<file path="src/rtl/fp_to_int_seq_if.sv">
// Operand/result channel of fp_to_int_seq.
//
// Handshake: each direction uses valid/ready. A transfer happens on a
// rising clk edge where valid and ready are both 1. The producer holds its
// payload stable while valid=1 and ready=0. On the input side the block
// raises in_ready only when it is idle. On the output side it holds
// out_valid, intgr and ovf stable until the consumer raises out_ready.
interface fp_to_int_seq_if;
    logic [31:0] fp;
    logic        in_valid;
    logic        in_ready;
    logic [31:0] intgr;
    logic        out_valid;
    logic        out_ready;
    logic        ovf;

    // Producer of operands and consumer of results.
    modport master (
        output fp, in_valid, out_ready,
        input  in_ready, intgr, out_valid, ovf
    );

    // The converter itself.
    modport slave (
        input  fp, in_valid, out_ready,
        output in_ready, intgr, out_valid, ovf
    );
endinterface

</file>
<file path="src/rtl/fp_to_int_seq.sv">
// Sequential IEEE-754 single-precision to signed 32-bit integer converter.
// The mantissa is moved one bit per cycle, and right shifts truncate toward
// zero. Only one operation is in flight at a time.
// Build option: define FP_TO_INT_SATURATE_EN to saturate out-of-range
// results (NaN gives 0). Without it, every invalid or overflow case gives
// 0x80000000. ovf is set in all of these cases.
module fp_to_int_seq (
    input  logic                  clk,
    input  logic                  rst,
    fp_to_int_seq_if.slave        bus,
    output logic [2:0]            dbg_state
);
    typedef enum logic [2:0] {
        IDLE   = 3'd0,
        DECODE = 3'd1,
        SHIFT  = 3'd2,
        NEG    = 3'd3,
        DONE   = 3'd4
    } state_t;

    state_t      state;
    logic [31:0] fp_q;
    logic [31:0] acc;
    logic [4:0]  n;
    logic        shl;

    // Fields of the latched operand.
    logic        sgn;
    logic [7:0]  expo;
    logic [22:0] frac;
    logic        is_small;
    logic        is_ovf;
    logic [31:0] ovf_value;
    logic [4:0]  n_left;
    logic [4:0]  n_right;

    assign sgn  = fp_q[31];
    assign expo = fp_q[30:23];
    assign frac = fp_q[22:0];

    assign dbg_state = state;

    // A biased exponent of 150 means unbiased e=23. At that value the
    // mantissa already sits at the integer point.
    assign n_left  = 5'(expo - 8'd150);
    assign n_right = 5'(8'd150 - expo);

    // Classify the operand. Values below 1.0, including zero and
    // denormals, truncate to 0. For e=31, only -2^31 fits.
    always_comb begin
        is_small = (expo < 8'd127);
        is_ovf   = (expo == 8'd255) || (expo > 8'd158) ||
                   ((expo == 8'd158) && (fp_q != 32'hCF00_0000));
`ifdef FP_TO_INT_SATURATE_EN
        if ((expo == 8'd255) && (frac != 23'd0))
            ovf_value = 32'h0000_0000;
        else if (sgn)
            ovf_value = 32'h8000_0000;
        else
            ovf_value = 32'h7FFF_FFFF;
`else
        ovf_value = 32'h8000_0000;
`endif
    end

    // Control FSM and datapath. All outputs are registered.
    always_ff @(posedge clk or posedge rst) begin
        if (rst) begin
            state         <= IDLE;
            fp_q          <= 32'd0;
            acc           <= 32'd0;
            n             <= 5'd0;
            shl           <= 1'b0;
            bus.in_ready  <= 1'b1;
            bus.out_valid <= 1'b0;
            bus.intgr     <= 32'd0;
            bus.ovf       <= 1'b0;
        end else begin
            case (state)
                IDLE: begin
                    if (bus.in_valid) begin
                        fp_q         <= bus.fp;
                        bus.in_ready <= 1'b0;
                        state        <= DECODE;
                    end
                end
                DECODE: begin
                    if (is_small) begin
                        bus.intgr     <= 32'd0;
                        bus.ovf       <= 1'b0;
                        bus.out_valid <= 1'b1;
                        state         <= DONE;
                    end else if (is_ovf) begin
                        bus.intgr     <= ovf_value;
                        bus.ovf       <= 1'b1;
                        bus.out_valid <= 1'b1;
                        state         <= DONE;
                    end else begin
                        acc <= {8'b0, 1'b1, frac};
                        if (expo > 8'd150) begin
                            shl   <= 1'b1;
                            n     <= n_left;
                            state <= SHIFT;
                        end else if (expo < 8'd150) begin
                            shl   <= 1'b0;
                            n     <= n_right;
                            state <= SHIFT;
                        end else begin
                            n     <= 5'd0;
                            state <= NEG;
                        end
                    end
                end
                SHIFT: begin
                    acc <= shl ? (acc << 1) : (acc >> 1);
                    n   <= n - 5'd1;
                    if (n == 5'd1)
                        state <= NEG;
                end
                NEG: begin
                    bus.intgr     <= sgn ? (~acc + 32'd1) : acc;
                    bus.ovf       <= 1'b0;
                    bus.out_valid <= 1'b1;
                    state         <= DONE;
                end
                DONE: begin
                    if (bus.out_ready) begin
                        bus.out_valid <= 1'b0;
                        bus.intgr     <= 32'd0;
                        bus.ovf       <= 1'b0;
                        bus.in_ready  <= 1'b1;
                        acc           <= 32'd0;
                        state         <= IDLE;
                    end
                end
                default: begin
                    bus.in_ready  <= 1'b1;
                    bus.out_valid <= 1'b0;
                    bus.intgr     <= 32'd0;
                    bus.ovf       <= 1'b0;
                    state         <= IDLE;
                end
            endcase
        end
    end
endmodule

</file>
<file path="src/flat_wrapper.sv">
// flat-port wrapper written by rule: the top's interface ports become plain ports
module fp_to_int_seq_flat 
  (clk, rst, dbg_state, bus_fp, bus_in_valid, bus_out_ready, bus_in_ready, bus_intgr, bus_out_valid, bus_ovf);
  fp_to_int_seq_if bus_i ();
  input  logic clk;
  input  logic rst;
  output logic [2:0] dbg_state;
  input wire logic [$bits(bus_i.fp)-1:0] bus_fp;
  input wire logic [$bits(bus_i.in_valid)-1:0] bus_in_valid;
  input wire logic [$bits(bus_i.out_ready)-1:0] bus_out_ready;
  output wire logic [$bits(bus_i.in_ready)-1:0] bus_in_ready;
  output wire logic [$bits(bus_i.intgr)-1:0] bus_intgr;
  output wire logic [$bits(bus_i.out_valid)-1:0] bus_out_valid;
  output wire logic [$bits(bus_i.ovf)-1:0] bus_ovf;
  assign bus_i.fp = bus_fp;
  assign bus_i.in_valid = bus_in_valid;
  assign bus_i.out_ready = bus_out_ready;
  assign bus_in_ready = bus_i.in_ready;
  assign bus_intgr = bus_i.intgr;
  assign bus_out_valid = bus_i.out_valid;
  assign bus_ovf = bus_i.ovf;
  fp_to_int_seq u_core (.clk(clk), .rst(rst), .bus(bus_i), .dbg_state(dbg_state));
endmodule
</file>
<file path="config.mk">
export PLATFORM = ihp-sg13g2
export DESIGN_NAME = fp_to_int_seq_flat
export DESIGN_NICKNAME = d
export VERILOG_FILES = /design/src/rtl/fp_to_int_seq_if.sv /design/src/rtl/fp_to_int_seq.sv /design/src/flat_wrapper.sv
export SDC_FILE = /design/constraint.sdc
export NUM_CORES = 1
export LEC_CHECK = 0
export BUFFER_PORTS_ARGS = -buffer_cell sg13g2_buf_2
export CAP_MARGIN = 10
export CORE_MARGIN = 24
export CORE_UTILIZATION = 40
export DETAILED_ROUTE_END_ITERATION = 16
export PLACE_DENSITY = 0.63
export SETUP_SLACK_MARGIN = 0.05
export SYNTH_ARGS = -nofsm -noshare
export SYNTH_HDL_FRONTEND = slang
export SYNTH_SLANG_ARGS = --single-unit
</file>
<file path="constraint.sdc">
create_clock -name clk -period 5.35 [get_ports clk]
set_input_delay 0.8025 -clock clk [delete_from_list [all_inputs] [get_ports clk]]
set_output_delay 0.8025 -clock clk [all_outputs]
set_load 0.01 [all_outputs]
</file>
==> impl_results.md, run 1 <==
- Clk_skew: 0.003267 ns
- TritonCTS buffer count: 17
- Failing checks: fanout limit
- Fin crit share: 0.4016
- Internal power contribution: 2.650 mW
- Number of placed cells counting well taps: 778
- Post-synthesis cell type with the largest combined area: dfrbpq_1
- Fraction of power consumed by sequential logic: 0.474
- Area Overhead vs Synth: 9.525%
- Maximum net fanout on the critical path: 8
- Pwr dens: 292.9 nW/um^2
- Number of port buffers: 73
- Die extent in y: 219.6 microns
- Origin of the critical flop-to-flop path: u_core.fp_q[1]$_DFFE_PP0P_
- Core Util, Final: 0.4524
- Post-CTS setup buffers: 0
- Maximum achievable frequency: 0.4654 GHz
- Num Clock Sinks: 108
- Global-route usage over all layers: 0.06385
- Pin count of the biggest net entering global routing: 17
- Global-route wire length before repair: 35.52 mm
- Portion of synthesized cell area occupied by the leading cell type: 0.4494
- Share of power burned in the clock network: 0.180
- Reg clk slew, reported paths: 0.03 ns
- Area of the die: 48200 sq um
- Share of final-layout standard cells stronger than drive strength 1: 0.1314
- DRC viols: 0
- Inserted tap cell count: 0
- Total Power: 3.777 mW
- Top area cells in the synthesized netlist: dfrbpq_1, mux2_1, o21ai_1
- Later-pin clock latency in the skew report: 0.30 ns
- Static leakage: 1053 nW
- Number of nets at the end of the flow: 833
- Max Buffers Root-to-Sink: 2
- Transition time of the tightest slew-check pin: 0.5635 ns
- Endpoint class of the critical path: asynchronous set/reset pin
- Number of synthesized register bits: 108
- DP HPWL: 18.08 mm
- Max_cap viols: 0
- Setup repair after global routing missed its margin: no
- Congestion Overflow GR: 0
- Root buffer selected by CTS: buf_8
- Number of cells produced by synthesis: 710
- Status: finished, violations left
- Detailed-route via count: 5137
- Initial cell density of the core: 0.4130
- Final critical-path setup slack: 3.202 ns
- Area share of and/or/nand/nor cells after synthesis: 0.2005
- Data arrival time of the critical path: 2.28 ns
- Final Instance Count excl. Fillers: 799
- Final TNS setup: 0 ns
- Final count of hold timing violations: 0
- Multiplexer area fraction after synthesis: 0.1236
- Post-synth net total: 746
- Detailed-route vias per instance: 6.429
- Die Width: 219.6 microns
- Diode count: 0
- Wire length on Metal2: 11.52 mm
- Iteration-0 DRC Markers: 281
- Primary flip-flop cell chosen by synthesis mapping: dfrbpq_1
- I/O pin cnt: 74
- Yosys cell types: 38
- Total of hold buffers inserted after clock tree synthesis: 0
- Startpoint kind of the worst setup timing path: primary input
- Source of the worst hold timing path: u_core.bus.intgr[15]$_DFFE_PP0P_
- Number of slew-limit violations in the final report: 0
- TritonCTS clock tree: done
- Amount of wire on Metal3 after detailed routing: 10.79 mm
- Post-synthesis average cell area: 16.58 sq um
- H-Tree Level Count: 4
- Synth Warn #: 1
- Required time worst endpoint: 5.48 ns
- Final weighted congestion in routability-driven placement: 0.5349
- Post-cts sizing count: 0
- Net switching power figure: 1.126 mW
- Final setup violating endpoints: 0
- Antenna violations before repair: 0
- Mean routed wirelength per cell: 28.35 microns
- Final min period: 2.148 ns
- Hold Crit Class: flip-flop to flip-flop
- Worst IR drop on VDD: 4.042 mV
- Metal4 layer wire length in the routed design: 338 microns
- Proportion of synthesized chip area in sequential cells: 0.4494
- Number of global-route vias before repair: 5447
- Area share of xor/xnor cells in the synthesized design: 0.01233
- Count of TritonRoute iterations in the first routing pass: 4
- Number of nets still failing antenna checks after routing: 0
- Number of placement rows: 44
- First element of the critical path: rst
- Startpoint-to-endpoint class of the critical path: primary input to asynchronous set/reset pin
- Dominant combinational cell family by area after synthesis: simple AND/OR/NAND/NOR gates
- Synthesized-area fraction occupied by ao, oa, aoi and oai cells: 0.1288
- Fraction of power consumed by combinational cells: 0.346
- Max-fanout violation count: 1
- Commonest cells in the synthesized netlist: dfrbpq_1, mux2_1, o21ai_1
- Setup WS pre-CTS: 2.873 ns
- Worst slew margin relative to its limit: 0.7753
- Core region area: 28500 sq um
- Most common cell in the synthesized netlist: dfrbpq_1
- Total standard cell area after synthesis: 11770 sq um
- Drt total wl: 22.65 mm
- Switching Share: 0.2980
path summary, 6_finish.rpt:
kind / slack [ns] / cells past startpoint / to
setup / recovery: 3.20 / 8 / u_core.bus.intgr[6]$_DFFE_PP0P_
hold / removal: 0.30 / 2 / u_core.bus.intgr[15]$_DFFE_PP0P_
setup reg to reg: 3.41 / 7 / u_core.bus.intgr[3]$_DFFE_PP0P_
hold reg to reg: 0.30 / 2 / u_core.bus.intgr[15]$_DFFE_PP0P_
max in group clk: 3.41 / 7 / u_core.bus.intgr[3]$_DFFE_PP0P_
min in group asynchronous: 0.87 / 2 / u_core.fp_q[8]$_DFFE_PP0P_
through the flow:
stage	area [sq um]	hold WS, ns
floorplan	11770	0.2724
global placement	12120	0.2883
detailed placement	12120	0.2908
CTS	12890	0.3026
global route	12890	0.3136
finish	12890	0.2970
power by group through the flow:
stage / registers, mW / clock network, mW / logic, mW
after CTS: 1.80 / 0.690 / 1.31
after floorplan: 1.68 / 0 / 1.20
after global placement: 1.80 / 0 / 1.28
after detailed placement: 1.81 / 0 / 1.31
after global routing: 1.84 / 0.720 / 1.45
final: 1.79 / 0.678 / 1.31
worst max-delay path, stage by stage:
cell and delay [ns]:
buf_2 0.06, inv_1 0.15, buf_1 0.20, buf_1 0.19, buf_1 0.20, buf_1 0.22
buf_1 0.21, buf_1 0.23
cell type report:
cell class	instances	area (sq um)
Fill cell	1688	15610
Multi-Input combinational cell	493	5478
Sequential cell	108	5291
Timing Repair Buffer	142	1163
Clock buffer	17	749.3
Inverter	35	190.5
Clock inverter	4	21.77
placed cells by master (no fill, tap or decap):
master    netlist  layout
nor2_1         40      40
or4_2           2       2
a22oi_1         3       3
xnor2_1         4       4
nor3_2          2       2
nand2b_1        9       9
nor4_2          4       4
and2_1          7       7
a221oi_1        5       5
or3_1          10      10
nor2b_1        29      29
buf_16          0      16
a21o_1         25      25
inv_1          35      39
a21oi_2         1       1
nand3b_1        7       7
nand2_1        58      58
nor2_2          1       1
nor3_1         18      18
buf_8           6       1
or2_1          16      16
mux2_1         78      78
mux2_2          2       2
xor2_1          6       6
nor2b_2         2       2
or4_1           7       7
and3_1          3       3
dfrbpq_1      108     108
buf_2           6      73
nor4_1         18      18
a21oi_1        58      58
or3_2           1       1
and4_1          4       4
nand3_1         6       6
nand4_1         6       6
o21ai_1        61      61
buf_1          39      69
layer usage:
| metal | track usage | vias up | share of wire |
|---|---|---|---|
| Metal3 | 0.1113 | 75 | 0.48 |
| Metal2 | 0.1475 | 2363 | 0.51 |
| Metal1 | - | 2699 | - |
| Metal5 | 0 | - | 0 |
| Metal4 | 0 | 0 | 0.015 |
sequential cells by signal (all words and copies together) (netlist names):
register,flops
u_core.fp_q,32
u_core.dbg_state,3
u_core.n,5
u_core.bus.ovf,1
u_core.bus.in_ready,1
u_core.shl,1
u_core.bus.out_valid,1
u_core.bus.intgr,32
u_core.acc,32
logic make-up after synthesis:
kind of cell / Yosys count
mux: 80
flops: 108
compound gates: 153
simple gates: 250
xor+xnor: 10
buf+inv: 109
No activity file was read; power rests on OpenSTA's default activity.
==> run 2, diff against run 1 <==
--- a/config.mk
+++ b/config.mk
@@ -10,7 +10,7 @@
 export CORE_MARGIN = 24
 export CORE_UTILIZATION = 40
 export DETAILED_ROUTE_END_ITERATION = 16
-export PLACE_DENSITY = 0.63
+export PLACE_DENSITY = 0.65
 export SETUP_SLACK_MARGIN = 0.05
 export SYNTH_ARGS = -nofsm -noshare
 export SYNTH_HDL_FRONTEND = slang
==> constraint.sdc (replaced) <==
create_clock -name clk -period 1.79 [get_ports clk]
set_input_delay 0.2685 -clock clk [delete_from_list [all_inputs] [get_ports clk]]
set_output_delay 0.2685 -clock clk [all_outputs]
set_load 0.01 [all_outputs]
==> impl_results.md, run 2 (same netlist as run 1, synthesis figures left out) <==
- Post-CTS setup buffers: 0 (unchanged)
- Startpoint kind of the worst setup timing path: flip-flop
- Pwr dens: 865.9 nW/um^2 (+200%)
- Core Util, Final: 0.4570 (+0.004647)
- Net switching power figure: 3.306 mW (+190%)
- Endpoint class of the critical path: flip-flop
- Biggest registers after layout: u_core.acc: 32 flops, u_core.bus.intgr: 32 flops, u_core.fp_q: 32 flops
- Final count of hold timing violations: 0 (unchanged)
- Count of cells along the worst hold path: 2 (unchanged)
- Core region area: 28500 sq um (unchanged)
- Final setup violating endpoints: 0 (unchanged)
- Number of global-route vias before repair: 5410 (-0.68%)
- Origin of the critical flop-to-flop path: u_core.fp_q[0]$_DFFE_PP0P_
- Die extent in y: 219.6 microns (unchanged)
- Worst IR drop on VDD: 11.21 mV (+180%)
- Initial cell density of the core: 0.4130 (unchanged)
- Metal4 layer wire length in the routed design: 484 microns (+43%)
- Max Buffers Root-to-Sink: 2 (unchanged)
- Share of power burned in the clock network: 0.179 (about the same)
- Final Instance Area: 13030 sq um (+1.0%)
- Final Instance Count excl. Fillers: 812 (+1.6%)
- Static leakage: 1030 nW (-2.1%)
- Wire length on Metal2: 10.93 mm (-5.1%)
- Count of TritonRoute iterations in the first routing pass: 4 (unchanged)
- Required time worst endpoint: 1.98 ns (-3.50 ns)
- Post-cts sizing count: 0 (unchanged)
- Detailed-route vias per instance: 6.163 (-4.1%)
- Fin crit share: 0.8858
- Worst Hold Endpoint: u_core.fp_q[10]$_DFFE_PP0P_
- Global-route usage over all layers: 0.06315 (-0.0007032)
- Congestion Overflow GR: 0 (unchanged)
- Top Metal Used: Metal4
- Later-pin clock latency in the skew report: 0.30 ns (about the same)
- Internal power contribution: 7.972 mW (+200%)
- Number of nets at the end of the flow: 846 (+1.6%)
- Final TNS setup: 0 ns (unchanged)
- Pin count of the biggest net entering global routing: 17 (unchanged)
- Failing checks: fanout limit
- DRC viols: 0 (unchanged)
- Number of nets still failing antenna checks after routing: 0 (unchanged)
- Max-fanout violation count: 1 (unchanged)
- Maximum achievable frequency: 0.6307 GHz
- I/O pin cnt: 74 (unchanged)
- Switching Share: 0.2931 (-0.004897)
- Final min period: 1.586 ns
- Area Overhead vs Synth: 10.65%
- Number of port buffers: 73 (unchanged)
- Setup repair after global routing missed its margin: no
- Maximum net fanout on the critical path: 8 (unchanged)
- Antenna violations before repair: 0 (unchanged)
- Diode count: 0 (unchanged)
- Final weighted congestion in routability-driven placement: 0.5276 (-1.4%)
- H-Tree Level Count: 4 (unchanged)
- Dpl cell area: 12250 sq um (+1.0%)
- DP HPWL: 17.77 mm (-1.7%)
- Inserted tap cell count: 0 (unchanged)
- Source of the worst hold timing path: bus_fp[10]
- Hold Crit Class: primary input to flip-flop
- Worst slew margin relative to its limit: 0.8242 (+0.04893)
- Root buffer selected by CTS: buf_8
- Share of final-layout standard cells stronger than drive strength 1: 0.1478 (+0.01637)
- Most common cell after layout, fill and taps aside: dfrbpq_1
- Transition time of the tightest slew-check pin: 0.4408 ns (-0.1227 ns)
- Num Clock Sinks: 108 (unchanged)
- Reg clk slew, reported paths: 0.03 ns (about the same)
- Iteration-0 DRC Markers: 194 (-31%)
- TritonCTS clock tree: done
- R2R setup slack: 0.20 ns (-3.21 ns)
- Max_cap viols: 0 (unchanged)
- Number of placed cells counting well taps: 791 (+1.7%)
- Fraction of power consumed by combinational cells: 0.348 (+0.002)
- Detailed-route via count: 5004 (-2.6%)
- Commonest cells after routing, fill and taps aside: dfrbpq_1, buf_2, mux2_1
- TritonCTS buffer count: 17 (unchanged)
- Worst reg2reg endpoint: u_core.bus.intgr[5]$_DFFE_PP0P_
- Amount of wire on Metal3 after detailed routing: 10.76 mm (-0.32%)
- Area of the die: 48200 sq um (unchanged)
- Clk_skew: 0.01110 ns (+0.007837 ns)
- Startpoint-to-endpoint class of the critical path: flip-flop to flip-flop
- Status: finished, violations left
- Mean routed wirelength per cell: 27.30 microns (-3.7%)
- Drt total wl: 22.17 mm (-2.1%)
- Data arrival time of the critical path: 1.77 ns (-0.51 ns)
- Total of hold buffers inserted after clock tree synthesis: 0 (unchanged)
- Number of slew-limit violations in the final report: 0 (unchanged)
- Die Width: 219.6 microns (unchanged)
- Global-route wire length before repair: 35.06 mm (-1.3%)
- Number of placement rows: 44 (unchanged)
- R2r worst-path depth: 6 (-1)
- Fraction of power consumed by sequential logic: 0.472 (-0.002)
-- run 2: worst max path at each step --
stage | from | to | slack (ns) | cells past startpoint
detailed placement | u_core.fp_q[27]$_DFFE_PP0P_ | u_core.bus.intgr[10]$_DFFE_PP0P_ | 0.15 | 6
CTS | u_core.fp_q[27]$_DFFE_PP0P_ | u_core.bus.intgr[16]$_DFFE_PP0P_ | 0.15 | 6
finish | u_core.fp_q[0]$_DFFE_PP0P_ | u_core.bus.intgr[5]$_DFFE_PP0P_ | 0.20 | 6
global placement | u_core.fp_q[27]$_DFFE_PP0P_ | u_core.bus.intgr[16]$_DFFE_PP0P_ | 0.24 | 6
global route | u_core.fp_q[0]$_DFFE_PP0P_ | u_core.bus.intgr[5]$_DFFE_PP0P_ | 0.09 | 6
floorplan | rst | u_core.acc[0]$_DFFE_PP0P_ | 0.37 | 1
-- run 2: power by group through the flow --
stage / clock network (mW) / registers (mW) / logic, mW
global route: 2.14 / 5.47 / 4.36
detailed placement: 0 / 5.38 / 3.94
global placement: 0 / 5.36 / 3.92
CTS: 2.07 / 5.35 / 3.95
floorplan: 0 / 5.01 / 3.58
finish: 2.02 / 5.32 / 3.93
-- run 2: per-layer routing --
metal / track usage / vias to the layer above
Metal5: 0 / -
Metal4: 0 / 0
Metal3: 0.1117 / 70
Metal2: 0.1437 / 2203
Metal1: - / 2731
-- run 2: worst max-delay path: stages (launching register included) --
cell and delay (ns):
dfrbpq_1 0.19, nor4_2 0.20, nand4_1 0.23, nor4_2 0.28
or3_2 0.24, buf_1 0.18, a21o_1 0.14
-- run 2: metrics by stage --
step	hold WS (ns)	total power [mW]	setup WS, ns
2_1_floorplan	0.2724	8.593	0.3680
3_3_place_gp	0.2922	9.283	0.2388
3_5_place_dp	0.2899	9.320	0.1498
4_1_cts	0.1362	11.37	0.1501
5_1_grt	0.1299	11.97	0.09108
6_report	0.1619	11.28	0.2044
-- run 2: layout make-up --
class / instances / area [sq um]
Multi-Input combinational cell: 493 / 5485
Timing Repair Buffer: 155 / 1286
Clock inverter: 4 / 21.77
Sequential cell: 108 / 5291
Fill cell: 1751 / 15480
Inverter: 35 / 192.3
Clock buffer: 17 / 749.3
==> run 3, diff against run 2 <==
==> constraint.sdc (replaced) <==
create_clock -name clk -period 1.79 [get_ports clk]
set_input_delay 0.358 -clock clk [delete_from_list [all_inputs] [get_ports clk]]
set_output_delay 0.358 -clock clk [all_outputs]
set_load 0.01 [all_outputs]
==> impl_results.md, run 3 (same netlist as run 1, synthesis figures left out) <==
- Mean routed wirelength per cell: 27.17 microns (-0.48%)
- Post-CTS setup buffers: 0 (unchanged)
- Antenna violations before repair: 0 (unchanged)
- Global-route usage over all layers: 0.06228 (-0.0008639)
- Required time worst endpoint: 1.97 ns (about the same)
- Total of hold buffers inserted after clock tree synthesis: 0 (unchanged)
- Worst reg2reg endpoint: u_core.bus.intgr[6]$_DFFE_PP0P_
- Static leakage: 1033 nW (+0.25%)
- Failing checks: fanout limit
- Peak per-stage delay on the critical path: 0.30 ns (+0.02 ns)
- DP HPWL: 17.54 mm (-1.3%)
- Footprint of the multi-input gates: 5478 sq um (-0.13%)
- Post-cts sizing count: 0 (unchanged)
- Maximum net fanout on the critical path: 8 (unchanged)
- Switching Share: 0.2940 (+0.0009081)
- Final weighted congestion in routability-driven placement: 0.5272 (about the same)
- I/O pin cnt: 74 (unchanged)
- Global-route wire length before repair: 34.34 mm (-2.1%)
- Source of the worst hold timing path: bus_fp[19]
- Most common cell after layout, fill and taps aside: dfrbpq_1
- Wire length on Metal2: 10.75 mm (-1.6%)
- Count of cells along the worst hold path: 2 (unchanged)
- Final min period: 1.603 ns (+0.01704 ns)
- Share of final-layout standard cells stronger than drive strength 1: 0.1409 (-0.006852)
- Metal4 layer wire length in the routed design: 609 microns (+26%)
- Startpoint-to-endpoint class of the critical path: flip-flop to flip-flop
- Core region area: 28500 sq um (unchanged)
- Max-fanout violation count: 1 (unchanged)
- Share of power burned in the clock network: 0.179 (about the same)
- Area of the die: 48200 sq um (unchanged)
- R2R setup slack: 0.19 ns (-0.02 ns)
- Pwr dens: 865.4 nW/um^2 (about the same)
- Final TNS setup: 0 ns (unchanged)
- Final setup violating endpoints: 0 (unchanged)
- R2r worst-path depth: 7 (+1)
- Endpoint class of the critical path: flip-flop
- Inserted tap cell count: 0 (unchanged)
- Cell type with the highest occurrence count on the critical path: buf_1
- Count of TritonRoute iterations in the first routing pass: 4 (unchanged)
- Congestion Overflow GR: 0 (unchanged)
- Root buffer selected by CTS: buf_8
- Worst IR drop on VDD: 21.13 mV (+88%)
- Drt total wl: 22.17 mm (about the same)
- Detailed-route vias per instance: 6.365 (+3.3%)
- Amount of wire on Metal3 after detailed routing: 10.81 mm (+0.46%)
- Fraction of power consumed by sequential logic: 0.472 (about the same)
- Number of nets at the end of the flow: 850 (+0.47%)
- Reg clk slew, reported paths: 0.03 ns (about the same)
- Initial cell density of the core: 0.4130 (unchanged)
- Net switching power figure: 3.319 mW (+0.40%)
- Biggest registers after layout: u_core.acc: 32 flops, u_core.bus.intgr: 32 flops, u_core.fp_q: 32 flops
- Max Buffers Root-to-Sink: 2 (unchanged)
- Num Clock Sinks: 108 (unchanged)
- Detailed-route via count: 5194 (+3.8%)
- Setup repair after global routing missed its margin: no
- Number of slew-limit violations in the final report: 0 (unchanged)
- TritonCTS buffer count: 17 (unchanged)
- Transition time of the tightest slew-check pin: 0.5703 ns (+0.1295 ns)
- Fin crit share: 0.8953 (+0.009518)
- Area Overhead vs Synth: 10.82%
- Internal power contribution: 7.969 mW (about the same)
- TritonCTS clock tree: done
- H-Tree Level Count: 4 (unchanged)
- Die extent in y: 219.6 microns (unchanged)
- Number of global-route vias before repair: 5233 (-3.3%)
- Origin of the critical flop-to-flop path: u_core.fp_q[25]$_DFFE_PP0P_
- DRC viols: 0 (unchanged)
- Worst Hold Endpoint: u_core.fp_q[19]$_DFFE_PP0P_
- Fill cells: 1735 (-0.91%)
- Diode count: 0 (unchanged)
- Fraction of power consumed by combinational cells: 0.349 (about the same)
- Maximum achievable frequency: 0.6240 GHz (-1.1%)
- Final count of hold timing violations: 0 (unchanged)
- Hold Crit Class: primary input to flip-flop
- Slowest stage cell on the critical path: or4_2
- Clk_skew: 0.005562 ns (-0.005541 ns)
- Max_cap viols: 0 (unchanged)
- Later-pin clock latency in the skew report: 0.30 ns (about the same)
- Cells along the critical path: nand3_1, or4_2, a21oi_2, buf_1, or3_2, buf_1, a21o_1
- Final Instance Count excl. Fillers: 816 (+0.49%)
- Number of placement rows: 44 (unchanged)
- Status: finished, violations left
- First element of the critical path: u_core.fp_q[25]$_DFFE_PP0P_
- Worst slew margin relative to its limit: 0.7725 (-0.05164)
- Seq. cell area: 5291 sq um (unchanged)
- Commonest cells after routing, fill and taps aside: dfrbpq_1, buf_2, mux2_1
- Number of placed cells counting well taps: 795 (+0.51%)
- Data arrival time of the critical path: 1.79 ns (+0.02 ns)
- Die Width: 219.6 microns (unchanged)
- Iteration-0 DRC Markers: 311 (+60%)
- Startpoint kind of the worst setup timing path: flip-flop
- Number of nets still failing antenna checks after routing: 0 (unchanged)
- Pin count of the biggest net entering global routing: 17 (unchanged)
- Number of port buffers: 73 (unchanged)
==> run 3: area by class of cell <==
| cell class | instances | share of cell area |
|---|---|---|
| Multi-Input combinational cell | 493 | 0.4199 |
| Timing Repair Buffer | 159 | 0.1007 |
| Clock inverter | 4 | 0.001669 |
| Sequential cell | 108 | 0.4056 |
| Clock buffer | 17 | 0.05744 |
| Inverter | 35 | 0.01474 |
==> run 3: power by group through the flow <==
| stage | Clock (mW) | Combinational, mW | Sequential [mW] |
|---|---|---|---|
| final | 2.02 | 3.94 | 5.33 |
| after global routing | 2.16 | 4.35 | 5.45 |
| after CTS | 2.07 | 3.96 | 5.34 |
| after detailed placement | 0 | 3.94 | 5.37 |
| after global placement | 0 | 3.93 | 5.37 |
| after floorplan | 0 | 3.58 | 5.01 |
==> run 3: metal layers <==
metal | global-route usage | part of all wire | vias to the layer above
Metal1 | - | - | 2727
Metal2 | 0.1436 | 0.48 | 2380
Metal3 | 0.1088 | 0.49 | 85
Metal4 | 0 | 0.027 | 2
Metal5 | 0 | 0.00027 | -
==> run 3: metrics by stage <==
step	power [mW]	util	hold WS, ns	setup slack, ns	area, sq um
5_1_grt	11.97	0.4577	0.2165	0.07126	13050
6_report	11.29	0.4577	0.2474	0.1873	13050
3_5_place_dp	9.317	0.4307	0.2911	0.1902	12270
4_1_cts	11.38	0.4577	0.2198	0.1862	13050
3_3_place_gp	9.293	0.4307	0.2919	0.2401	12270
2_1_floorplan	8.593	-	0.2724	0.2785	11770
==> run 3: worst max-delay path by stage <==
stage                                        to  slack [ns]  cells past startpoint
2_1_floorplan         u_core.acc[0]$_DFFE_PP0P_        0.28                      1
3_3_place_gp    u_core.bus.intgr[2]$_DFFE_PP0P_        0.24                      7
3_5_place_dp    u_core.bus.intgr[3]$_DFFE_PP0P_        0.19                      6
6_report        u_core.bus.intgr[6]$_DFFE_PP0P_        0.19                      7
4_1_cts         u_core.bus.intgr[6]$_DFFE_PP0P_        0.19                      6
5_1_grt        u_core.bus.intgr[14]$_DFFE_PP0P_        0.07                      6
==> run 3: worst max-delay path: cells and delay by family (launching register included) <==
kind	cells	cell delay [ns]
flip-flops	1	0.26
buffers and inverters	2	0.33
AO/OA/AOI/OAI	2	0.24
AND/OR/NAND/NOR	3	0.66
